## config.mk

```make
export PLATFORM = asap7
export DESIGN_NAME = gray_counter_n
export DESIGN_NICKNAME = d
export VERILOG_FILES = /design/src/rtl/gray_pkg.sv /design/src/rtl/bin2gray_n.sv /design/src/rtl/gray_counter_n.sv
export SDC_FILE = /design/constraint.sdc
export NUM_CORES = 1
export LEC_CHECK = 0
export BUFFER_PORTS_ARGS = -buffer_cell BUFx4_ASAP7_75t_R
export CAP_MARGIN = 5
export CELL_PAD_IN_SITES_DETAIL_PLACEMENT = 1
export CELL_PAD_IN_SITES_GLOBAL_PLACEMENT = 1
export CORE_AREA = 1 1 5.1 5.3
export CORNER = BC
export CTS_CLUSTER_DIAMETER = 20
export DETAILED_ROUTE_END_ITERATION = 8
export DIE_AREA = 0 0 6.1 6.3
export MAX_ROUTING_LAYER = M5
export PLACE_DENSITY = 0.86
export SKIP_LAST_GASP = 1
export SLEW_MARGIN = 15
export SYNTH_ARGS = -nofsm -noshare
export SYNTH_HDL_FRONTEND = slang
export SYNTH_SLANG_ARGS = --single-unit
```

## constraint.sdc

```tcl
# times in ps, capacitances in fF
create_clock -name Clk -period 540 [get_ports Clk]
set_clock_uncertainty 15 [all_clocks]
set_input_delay 108 -clock Clk [delete_from_list [all_inputs] [get_ports Clk]]
set_output_delay 108 -clock Clk [all_outputs]
set_load 1 [all_outputs]
```

## src/rtl/gray_pkg.sv

```systemverilog
// Shared Gray-code helpers and direction constants.
// Used by the Gray counter and by later async-FIFO pointer logic.
//   GRAY_MAX_WIDTH : widest value the helper functions handle
//   DIR_UP/DIR_DOWN: encodings of the counter Up input
//   bin2gray()     : binary -> Gray (zero-extended values of any width)
//   gray2bin()     : Gray -> binary (zero-extended values of any width)
package gray_pkg;

    localparam int unsigned GRAY_MAX_WIDTH = 32;

    localparam logic DIR_UP   = 1'b1;
    localparam logic DIR_DOWN = 1'b0;

    // Narrower values are passed zero-extended; the unused upper bits stay zero
    // through both conversions, so callers simply truncate the result.
    function automatic logic [GRAY_MAX_WIDTH-1:0] bin2gray(
        input logic [GRAY_MAX_WIDTH-1:0] bin
    );
        return bin ^ (bin >> 1);
    endfunction

    // Each binary bit is the XOR of all Gray bits at or above it.
    function automatic logic [GRAY_MAX_WIDTH-1:0] gray2bin(
        input logic [GRAY_MAX_WIDTH-1:0] gray
    );
        logic [GRAY_MAX_WIDTH-1:0] bin;
        bin[GRAY_MAX_WIDTH-1] = gray[GRAY_MAX_WIDTH-1];
        for (int i = GRAY_MAX_WIDTH - 2; i >= 0; i--) begin
            bin[i] = bin[i+1] ^ gray[i];
        end
        return bin;
    endfunction

endpackage

```

## src/rtl/bin2gray_n.sv

```systemverilog
// Combinational binary-to-Gray converter of parametrised width.
// Ports:
//   bin  : binary input value
//   gray : Gray-coded equivalent of bin
module bin2gray_n
    import gray_pkg::*;
#(
    parameter int unsigned WIDTH = 3
) (
    input  logic [WIDTH-1:0] bin,
    output logic [WIDTH-1:0] gray
);

    if (WIDTH < 1 || WIDTH > GRAY_MAX_WIDTH) begin : g_bad_width
        $error("bin2gray_n: WIDTH out of range");
    end

    assign gray = WIDTH'(bin2gray(GRAY_MAX_WIDTH'(bin)));

endmodule

```

## src/rtl/gray_counter_n.sv

```systemverilog
// Parametrised up/down Gray-code counter with synchronous load, sticky
// overflow and a one-cycle wrap pulse. All outputs are registered.
// Parameters:
//   WIDTH         : counter width in bits (>= 2)
//   OVF_CLEARABLE : 1 lets OvfClr clear Overflow; 0 leaves it to Reset only
// Ports:
//   Clk      : rising-edge clock
//   Reset    : asynchronous active-low reset
//   En       : count enable, one step per enabled cycle
//   Up       : direction, 1 = increment, 0 = decrement
//   Load     : synchronous load strobe (beats En/Up)
//   LoadVal  : binary value to load
//   OvfClr   : synchronous clear of Overflow
//   Output   : registered Gray-coded count
//   BinOut   : registered binary count
//   Overflow : sticky flag, set on any wrap in either direction
//   Wrap     : pulse in the cycle after a wrap step
module gray_counter_n
    import gray_pkg::*;
#(
    parameter int unsigned WIDTH         = 3,
    parameter bit          OVF_CLEARABLE = 1'b1
) (
    input  logic             Clk,
    input  logic             Reset,
    input  logic             En,
    input  logic             Up,
    input  logic             Load,
    input  logic [WIDTH-1:0] LoadVal,
    input  logic             OvfClr,
    output logic [WIDTH-1:0] Output,
    output logic [WIDTH-1:0] BinOut,
    output logic             Overflow,
    output logic             Wrap
);

    if (WIDTH < 2 || WIDTH > GRAY_MAX_WIDTH) begin : g_bad_width
        $error("gray_counter_n: WIDTH out of range");
    end

    logic [WIDTH-1:0] cnt_q, cnt_d;
    logic [WIDTH-1:0] gray_q, gray_d;
    logic             ovf_q, ovf_d;
    logic             wrap_q, wrap_d;

    always_comb begin
        cnt_d  = cnt_q;
        wrap_d = 1'b0;
        ovf_d  = ovf_q;

        if (OVF_CLEARABLE && OvfClr) begin
            ovf_d = 1'b0;
        end

        if (Load) begin
            cnt_d = LoadVal;
        end else if (En) begin
            if (Up == DIR_UP) begin
                cnt_d  = cnt_q + WIDTH'(1);
                wrap_d = (cnt_q == '1);
            end else begin
                cnt_d  = cnt_q - WIDTH'(1);
                wrap_d = (cnt_q == '0);
            end
        end

        // A wrap on the same edge as OvfClr keeps the flag set.
        if (wrap_d) begin
            ovf_d = 1'b1;
        end
    end

    // Gray register is fed from the next binary value so Output and BinOut
    // move on the same edge.
    bin2gray_n #(
        .WIDTH (WIDTH)
    ) u_bin2gray (
        .bin  (cnt_d),
        .gray (gray_d)
    );

    always_ff @(posedge Clk or negedge Reset) begin
        if (!Reset) begin
            cnt_q  <= '0;
            gray_q <= '0;
            ovf_q  <= 1'b0;
            wrap_q <= 1'b0;
        end else begin
            cnt_q  <= cnt_d;
            gray_q <= gray_d;
            ovf_q  <= ovf_d;
            wrap_q <= wrap_d;
        end
    end

    assign Output   = gray_q;
    assign BinOut   = cnt_q;
    assign Overflow = ovf_q;
    assign Wrap     = wrap_q;

endmodule

```

Word level (Yosys, flattened, before mapping)
Cells that the tools add are included.

Register bits: 8. Input port bits: 9. Output and inout bits: 8. Logic and storage cells: 18.

Add/subtract/negate cells: 2. Equal/unequal tests: 1. Mux-type cells: 8. Bitwise operators: 1. Reduce and logical (&&, ||, !) cells: 2.

Operators with widths (count): $mux 3 (3); $mux 1 (5); $add 3x1->3 const B (1); $eq 3x3->1 const B (1); $logic_not 3->1 (1); $sub 3x1->3 const B (1); $xor 3x2->3 (1); $reduce_bool 2->1 (1).

Longest topological paths before layout
Gate-level depths: netlist of run 1.

Depth in word-level cells: 5. Gate-level depth with buffers: 7. Gate-level depth less buffers: 6.

Cells and area by module
A second synthesis of run 1 with hierarchy kept.

Cell total of the unflattened synthesis: 40. Area, all modules: 6.036 sq um.

Modules (own cells, without submodules): gray_counter_n (instances 1, cells each 37, area each 5.613 sq um, sequential area each 3.033 sq um); bin2gray_n (instances 1, cells each 3, area each 0.423 sq um, sequential area each 0.000 sq um).

Worst setup path before layout of run 1
Ideal clock, no wire load.

Path kind: in2reg. Start point: in Up. End point: reg gray_q[1], in the netlist Output[1]. Library setup time: 15.0 ps. Arrival time: 222.0 ps. Required time: 510.0 ps. Setup slack: 288.0 ps. Stages on the path: 6. Buffers on the path: 0. Path through: INVx1 > FAx1 > XOR2x2 > AND3x1 > OA31x2 > XNOR2x1.

Cells in the longest elaborated chain, start to end: 4.

Ends and longest elaborated chain: start: declaration (line gray_counter_n.sv:27) `input logic Up,`; $mux 3 (line gray_counter_n.sv:58) `if (Up == DIR_UP) begin`; $mux 3 (line gray_counter_n.sv:57) `end else if (En) begin`; $mux 3 (line gray_counter_n.sv:55) `if (Load) begin`; $xor 3x2->3 (line gray_pkg.sv:19) `return bin ^ (bin >> 1);`; named net gray_d[1] (line gray_counter_n.sv:42) `logic [WIDTH-1:0] gray_q, gray_d;`; end signal: assignment (line gray_counter_n.sv:90) `gray_q <= gray_d;`; end: declaration (line gray_counter_n.sv:42).

The timed path passes the listed nets, and every way through them passes these cells. A chain may end at the register's enable or synchronous reset.

Worst setup path in the final report of run 1
Same ends and word-level chain as after synthesis.

==> impl_metrics.toml, run 1 <==
[sta]
hold_violations = 0
setup_ws_ps = 285
holdWs_ps = 31.6
rsz0062_at_grt = "no"
min_period_over_period_pct = 47.2
drv_slew = 0
final-setup-viol-count = 0
tightest_slew_ps = 39.1
tns_ps = 0
period_minus_slack_ps = 255
max_freq_ghz = 3.92
slew_headroom_pct = 87.8

[die]
die_area_um2 = 38.4
coreArea_um2 = 16.4
rows = 15
start_util_pct = 35.9
fp.dieW_um = 6.10
io_pins = 17
fp.dieH_um = 6.30

[pwr]
power.leakage_nw = 4.05
p_per_area_mw_per_mm2 = 7000
peakVddDrop_mv = 1.32
total_power_mw = 0.0601

[setup_path]
cp.required_ps = 537
startpoint_type = "input pin"
worst-path-max-fanout = 3
reg2regPathDepth = 6
critPathKind = "in -> reg"
critPathArrivalTime_ps = 252
setup.worst_path.end_class = "flip-flop"

[route]
drt_wl_total_um = 108
vias = 405
drt_iter0_markers = 0
post_drt_wl_per_cell_um = 1.15
drcViolationCount = 0
vias_per_cell = 4.31
antenna_left = 0
firstDrtPassIters = 1

[logic_synthesis]
synth_top_area_share_pct = 45.0
synthTopCellsByArea = "DFFASRHQNx1, INVx1, BUFx6f"
postSynthCellCount = 41
synth_cell_types = 19
ys_seq_area_share_pct = 45.0
yosysTopAreaCell = "DFFASRHQNx1"
syn_area_per_cell_um2 = 0.144
synth_warnings = 1
ys_seq_elements = 7
syn_area_um2 = 5.89

[grt]
m2_usage_pct = 6.56
grt_util_all_layers_pct = 5.28
grt_max_degree = 8
grt_overflow = 0
grt_pass1_wl_um = 182
grt.busiest_layer = "M3"
first_global_vias = 416
grt_use_m3_pct = 7.97
gr-usage-m4_pct = 2.06

[clock_tree]
tritoncts = "built"
clk_pin_slew_ps = 11
cts-resized-gates = 0
cts.sinks = 7
cts_buffers = 3
clk_path_buf_depth = 2
clk_latency_ps = 27
ctsHoldBuffers = 0
cts_setup_buffers = 0
cts_root_buf = "BUFx2"
htree_levels = 1

[cells_and_area]
fillCellCount = 117
fin_nets = 75
area_growth_pct = 45.8
drive_above_1_share_pct = 39.1
diodes = 0

[status]
status = "finished, final reports clean"

[placement]
place.gp.congestion = 0.491
port_buffers = 16
place_hpwl_um = 98
dp_slack_ps = 259

[job]
maxCapViolCount = 0

[hold_path]
hold-path-cell-count = 2
hp-class = "reg -> reg"
[path summary, 6_finish.rpt]
kind / from / endpoint / slack, ps
setup / recovery: Up / Output[1] / 285
hold / removal: Overflow / Overflow / 32
setup reg to reg: BinOut[0] / Output[1] / 325
hold reg to reg: Overflow / Overflow / 32
max in group asynchronous: Reset / BinOut[2] / 435
min in group asynchronous: Reset / Overflow / 63
[worst max-delay path: stages]
cell	delay (ps)
BUFx4	17
INVx1	13
FAx1	41
NAND2x1	11
OA211x2	20
AO21x1	21
XNOR2x1	20
[state kept, by name (all words and copies together), names as in the netlist]
signal and flops:
BinOut 3, Wrap 1, Overflow 1, Output 2
[stage by stage]
step	cell area (µm²)	std cells	util, %
2_1_floorplan	6.15	47	-
3_3_place_gp	8.30	90	50.6
3_5_place_dp	8.30	90	50.6
4_1_cts	8.59	94	52.4
5_1_grt	8.59	94	52.4
6_report	8.59	94	52.4
[report_power, final]
part,internal [mW],switching [mW]
Sequential,0.0191,0.00136
Combinational,0.0131,0.00984
Clock,0.00973,0.00693
Total,0.0420,0.0181
[metal layers]
metal / part of all wire (%) / vias up / routed length (µm)
M3: 53 / 25 / 57
M6: 0 / 0 / 0
M4: 9.3 / 10 / 10
M2: 29 / 214 / 31
M5: 8.3 / 0 / 9
M7: 0 / - / 0
M1: - / 156 / -
[cell usage after synthesis, drive strengths merged]
master / n
INV: 11
DFFASRHQN: 7
BUF: 3
NAND2: 3
AND3: 2
AO21: 2
OR4: 2
XNOR2: 2
XOR2: 2
AND2: 1
AO32: 1
AOI21: 1
FA: 1
OA211: 1
OA31: 1
TIEHI: 1
[cell usage in the layout (no fill, tap or decap), types with 2 or more instances in the layout]
master,instances
BUFx4,16
INVx1,11
DFFASRHQNx1,7
TIEHIx1,7
BUFx2,4
NAND2x1,3
AO21x1,2
OR4x1,2
AND3x1,2
[cell families after synthesis]
kind of cell / synth area share [%]
buffers and inverters: 14.4
xor gates and xnor gates: 11.4
other: 0.743
AOI/OAI and AO/OA: 12.6
adders and majority gates: 3.47
and+or+nand+nor: 12.4
DFF: 45.0
[layout make-up]
| class | instances | area, µm² | share of cell area, % |
|---|---|---|---|
| sequential | 7 | 2.65 | 30.9 |
| multi-input combinational | 19 | 2.35 | 27.3 |
| timing repair buffer | 16 | 1.63 | 19.0 |
| tap | 30 | 0.875 | 10.2 |
| inverter | 11 | 0.481 | 5.60 |
| tie | 7 | 0.306 | 3.57 |
| clock buffer | 4 | 0.292 | 3.40 |
No activity file was read; power rests on OpenSTA's default activity.
==> run 2, diff against run 1 <==
Settings changed: CORE_AREA 1 1 5.1 5.3 to unset, CORE_MARGIN set to 1, CORE_UTILIZATION set to 33, DIE_AREA 0 0 6.1 6.3 to unset, PLACE_DENSITY 0.86 to 0.84.
Clock period 540 ps to 220 ps, I/O delays scaled along.
==> run 2 against run 1 <==
Compared with the run above:
- flip-flop and latch count unchanged
- core utilization fell by 0.93 points
- die area grew 0.80%
- register-to-register slack got worse by 320 ps
- combinational power is 150% higher
- critical path depth down 1
- sequential power rose by 150%
- worst setup slack got worse by 280 ps
- clock power rose by 150%
- critical endpoint unchanged
==> impl_metrics.toml, run 2 (synthesis gave the netlist of run 1 again) <==
[sta]
final-setup-viol-count = 0
tns_ps = 0
period_minus_slack_ps = 211
drv_slew = 0
min_period_over_period_pct = 95.9
setup_ws_ps = 9.13
slew_headroom_pct = 89.4
tightest_slew_ps = 33.8
rsz0062_at_grt = "no"
max_freq_ghz = 4.74
hold_violations = 0

[route]
drcViolationCount = 0
antenna_left = 0
wl_m4_um = 8
drt_wl_total_um = 105
wl_m3_um = 51
post_drt_wl_per_cell_um = 1.11
firstDrtPassIters = 2
m2_length_um = 34
drt_iter0_markers = 5
vias = 414
vias_per_cell = 4.36

[cells_and_area]
area_growth_pct = 47.0
fillCellCount = 130
drive_above_1_share_pct = 40.0
final_common_cell = "BUFx4"
diodes = 0
final_cell_mix = "BUFx4, INVx1, DFFASRHQNx1, TIEHIx1, BUFx2"
largest_reg_flops = 3
fin_nets = 76

[placement]
place_hpwl_um = 91
place.gp.congestion = 0.475
dp_slack_ps = 7.81
port_buffers = 16

[setup_path]
r2r_slack_ps = 9
crit_chain = "INVx1, FAx1, NAND2x1, OA211x2, AO21x1, XNOR2x1"
path_buf_inv = 1
cpMaxStageDelayCell = "DFFASRHQNx1"
cpLargestDelayFamily = "flip-flops"
setup.worst_path.end_class = "flip-flop"
critical_path_depth = 6
reg2regPathDepth = 6
critPathMaxStageDelay_ps = 48
worst-path-max-fanout = 3
critPathArrivalTime_ps = 209
startpoint_type = "flip-flop"
cp.required_ps = 218
r2r_end = "Output[1]"
critPathKind = "reg -> reg"
rr_startpoint = "BinOut[0]"

[job]
maxCapViolCount = 0

[clock_tree]
htree_levels = 1
clk_latency_ps = 27
tritoncts = "built"
clk_path_buf_depth = 2
clk_pin_slew_ps = 11
cts.sinks = 7
cts_buffers = 3
cts_setup_buffers = 0
cts_root_buf = "BUFx2"

[pwr]
peakVddDrop_mv = 3.55
p_per_area_mw_per_mm2 = 17100
power.leakage_nw = 4.10

[status]
status = "finished, final reports clean"

[hold_path]
hp-class = "in -> async"

[die]
fp.dieW_um = 6.22
fp.dieH_um = 6.22
io_pins = 17
start_util_pct = 35.0
rows = 15
die_area_um2 = 38.7
coreArea_um2 = 16.8

[grt]
grt_pass1_wl_um = 179
first_global_vias = 458
grt_max_degree = 8
grt_overflow = 0
grt_util_all_layers_pct = 5.26
run 2: worst max path at each step:
stage	start	to	slack, ps
floorplan	BinOut[0]	Output[1]	19
global placement	Up	Output[1]	8
detailed placement	Up	Output[1]	8
CTS	BinOut[0]	Output[1]	8
global route	BinOut[0]	Output[1]	0.7
finish	BinOut[0]	Output[1]	9
run 2: repair_timing:
action | 4_1_cts | 5_1_grt
gates resized for setup | 0 | 0
endpoints found under the hold margin | 7 | 0
hold buffers | 1 | 0
run 2: metrics by stage:
stage / hold slack (ps) / utilization, % / instances / power [mW] / area [µm²]
after CTS: 11.0 / 51.4 / 95 / 0.149 / 8.66
after global placement: 30.5 / 49.3 / 90 / 0.107 / 8.30
after global routing: 9.68 / 51.4 / 95 / 0.153 / 8.66
after floorplan: 12.1 / - / 47 / 0.0880 / 6.15
after detailed placement: 31.0 / 49.3 / 90 / 0.107 / 8.30
final: 10.5 / 51.4 / 95 / 0.148 / 8.66
run 2: power by group:
part           internal (mW)  switching [mW]
Sequential            0.0469         0.00334
Combinational         0.0325          0.0239
Clock                 0.0239          0.0173
Total                  0.103          0.0445
run 2: per-layer routing:
layer  track usage (%)  share of wire, %  up-vias
M1                   -                 -      159
M2                7.07                32      219
M3                7.79                49       24
M4                1.74               7.6       12
M5                3.44               9.5        0
M6                   -                 0        0
M7                   -                 0        -
run 2: layout make-up:
cell class,instances,area [µm²],area share [%]
tie cells,7,0.306,3.54
well taps,30,0.875,10.1
repair buffers,17,1.71,19.7
multi-input cells,19,2.35,27.1
clock buffers,4,0.292,3.37
inverters,11,0.481,5.56
flip-flops and latches,7,2.65,30.6
==> run 3, diff against run 2 <==
--- a/config.mk
+++ b/config.mk
@@ -12,3 +12,3 @@
 export CORE_MARGIN = 1
-export CORE_UTILIZATION = 33
+export CORE_UTILIZATION = 36
 export CORNER = BC
@@ -17,3 +17,3 @@
 export MAX_ROUTING_LAYER = M5
-export PLACE_DENSITY = 0.84
+export PLACE_DENSITY = 0.86
 export SKIP_LAST_GASP = 1
==> constraint.sdc (replaced) <==
# times in ps, capacitances in fF
create_clock -name Clk -period 210 [get_ports Clk]
set_clock_uncertainty 15 [all_clocks]
set_input_delay 52.5 -clock Clk [delete_from_list [all_inputs] [get_ports Clk]]
set_output_delay 52.5 -clock Clk [all_outputs]
set_load 1 [all_outputs]
==> run 3 against run 2 <==
Compared with the run above:
- critical path depth unchanged
- worst setup slack better by 3.6 ps
- critical endpoint unchanged
- sequential power up 5.2%
- global-route usage up 0.94 points
- non-clock buffer count up 2
==> impl_metrics.toml, run 3 (synthesis gave the netlist of run 1 again) <==
[setup_path]
crit_end = "Output[1]"
rr_startpoint = "BinOut[0]"
startpoint_type = "flip-flop"
critPathMaxStageDelay_ps = 45
path_buf_inv = 1
crit_chain = "INVx2, FAx1, XOR2x2, AND3x1, OA31x2, XNOR2x1"
worst-path-max-fanout = 3
cp.required_ps = 208
worstSetupStartpoint = "BinOut[0]"
critPathArrivalTime_ps = 195
critical_path_depth = 6
r2r_end = "Output[1]"
critPathKind = "reg -> reg"
r2r_slack_ps = 13
cpMaxStageDelayCell = "DFFASRHQNx1"
cpLargestDelayFamily = "XOR/XNOR gates"
reg2regPathDepth = 6
setup.worst_path.end_class = "flip-flop"

[sta]
final-setup-viol-count = 0
setup_ws_ps = 12.7
rsz0062_at_grt = "no"
period_minus_slack_ps = 197
min_period_over_period_pct = 93.9
max_freq_ghz = 5.07
hold_violations = 0
holdWs_ps = 7.19
slew_headroom_pct = 89.6
tightest_slew_ps = 33.4
drv_slew = 0

[cells_and_area]
drive_above_1_share_pct = 44.8
fin_nets = 78
final_common_cell = "BUFx4"
largest_reg_flops = 3
diodes = 0
area_growth_pct = 49.8
final_cell_mix = "BUFx4, INVx1, DFFASRHQNx1, TIEHIx1, BUFx2"
stdcell_area_um2 = 8.82

[route]
drt_iter0_markers = 2
m2_length_um = 35
wl_m3_um = 56
vias_per_cell = 4.33
wl_m4_um = 10
drcViolationCount = 0
post_drt_wl_per_cell_um = 1.17
antenna_left = 0
vias = 411
drt_wl_total_um = 111
firstDrtPassIters = 2

[hold_path]
hp-class = "in -> async"

[pwr]
power.leakage_nw = 4.28
p_per_area_mw_per_mm2 = 18100
peakVddDrop_mv = 4.01
total_power_mw = 0.160

[clock_tree]
cts_setup_buffers = 0
tritoncts = "built"
clk_pin_slew_ps = 11
cts.sinks = 7
ctsHoldBuffers = 0
clk_path_buf_depth = 2
cts_buffers = 3
clk_latency_ps = 27
htree_levels = 1
cts_root_buf = "BUFx2"

[placement]
dp_slack_ps = -9.27
place_hpwl_um = 97.9
post_dp_cell_area_um2 = 8.50
port_buffers = 16
place.gp.congestion = 0.486

[die]
coreArea_um2 = 15.1
start_util_pct = 39.0
die_area_um2 = 36.5
fp.dieW_um = 6.04
rows = 14
fp.dieH_um = 6.04
io_pins = 17

[grt]
first_global_vias = 445
grt_pass1_wl_um = 200
grt_util_all_layers_pct = 6.20
grt_max_degree = 8
grt_overflow = 0

[job]
maxCapViolCount = 0

[status]
status = "finished, final reports clean"
## run 3: cell count changes in the layout (fill, tap and decap cells not counted)
cell,previous run,this run
INVx1,11,9
BUFx3,0,3
INVx2,0,2
BUFx2,5,4
## run 3: through the flow
stage                     TNS [ps]  std cells  util (%)
after global placement       -13.8         91      56.3
after detailed placement     -16.7         91      56.3
after floorplan                  0         47         -
after CTS                        0         95      58.2
final                            0         95      58.4
after global routing             0         95      58.4
## run 3: cell type report
class | count | area (µm²)
multi-input cells | 19 | 2.35
inverters | 11 | 0.510
flip-flops and latches | 7 | 2.65
well taps | 28 | 0.816
fillers | 121 | 6.28
tie cells | 7 | 0.306
clock buffers | 4 | 0.292
repair buffers | 19 | 1.90
## run 3: report_power, final
| group | switching (mW) | leakage, nW | total [mW] | internal, mW |
|---|---|---|---|---|
| clock network | 0.0182 | 0.174 | 0.0433 | 0.0250 |
| logic | 0.0263 | 3.32 | 0.0635 | 0.0372 |
| registers | 0.00371 | 0.793 | 0.0529 | 0.0492 |
| total | 0.0483 | 4.28 | 0.160 | 0.111 |
## run 3: metal layers
| layer | GRT usage, % | vias to the layer above | share of wire (%) |
|---|---|---|---|
| M1 | - | 162 | - |
| M2 | 8.07 | 214 | 32 |
| M3 | 9.14 | 24 | 50 |
| M4 | 2.74 | 11 | 9.0 |
| M5 | 3.68 | 0 | 8.1 |
| M6 | - | 0 | 0 |
| M7 | - | - | 0 |
## run 3: worst min path at each step
stage	slack [ps]	start	to
5_1_grt	5	Reset	Overflow
4_1_cts	7	Reset	Overflow
6_report	7	Reset	Overflow
3_3_place_gp	31	Overflow	Overflow
2_1_floorplan	21	Reset	BinOut[0]
3_5_place_dp	32	Overflow	Overflow
## run 3: worst register-to-register path, stage delays in order, from the launching register on
cell,delay [ps]
DFFASRHQNx1,45
INVx2,12
FAx1,21
XOR2x2,31
AND3x1,20
OA31x2,23
XNOR2x1,16
## run 3: timing repair
action                                  in CTS  in global routing
hold endpoints to repair                     0                  0
gates resized for setup                      0                  2
endpoints found under the setup margin       0                  2
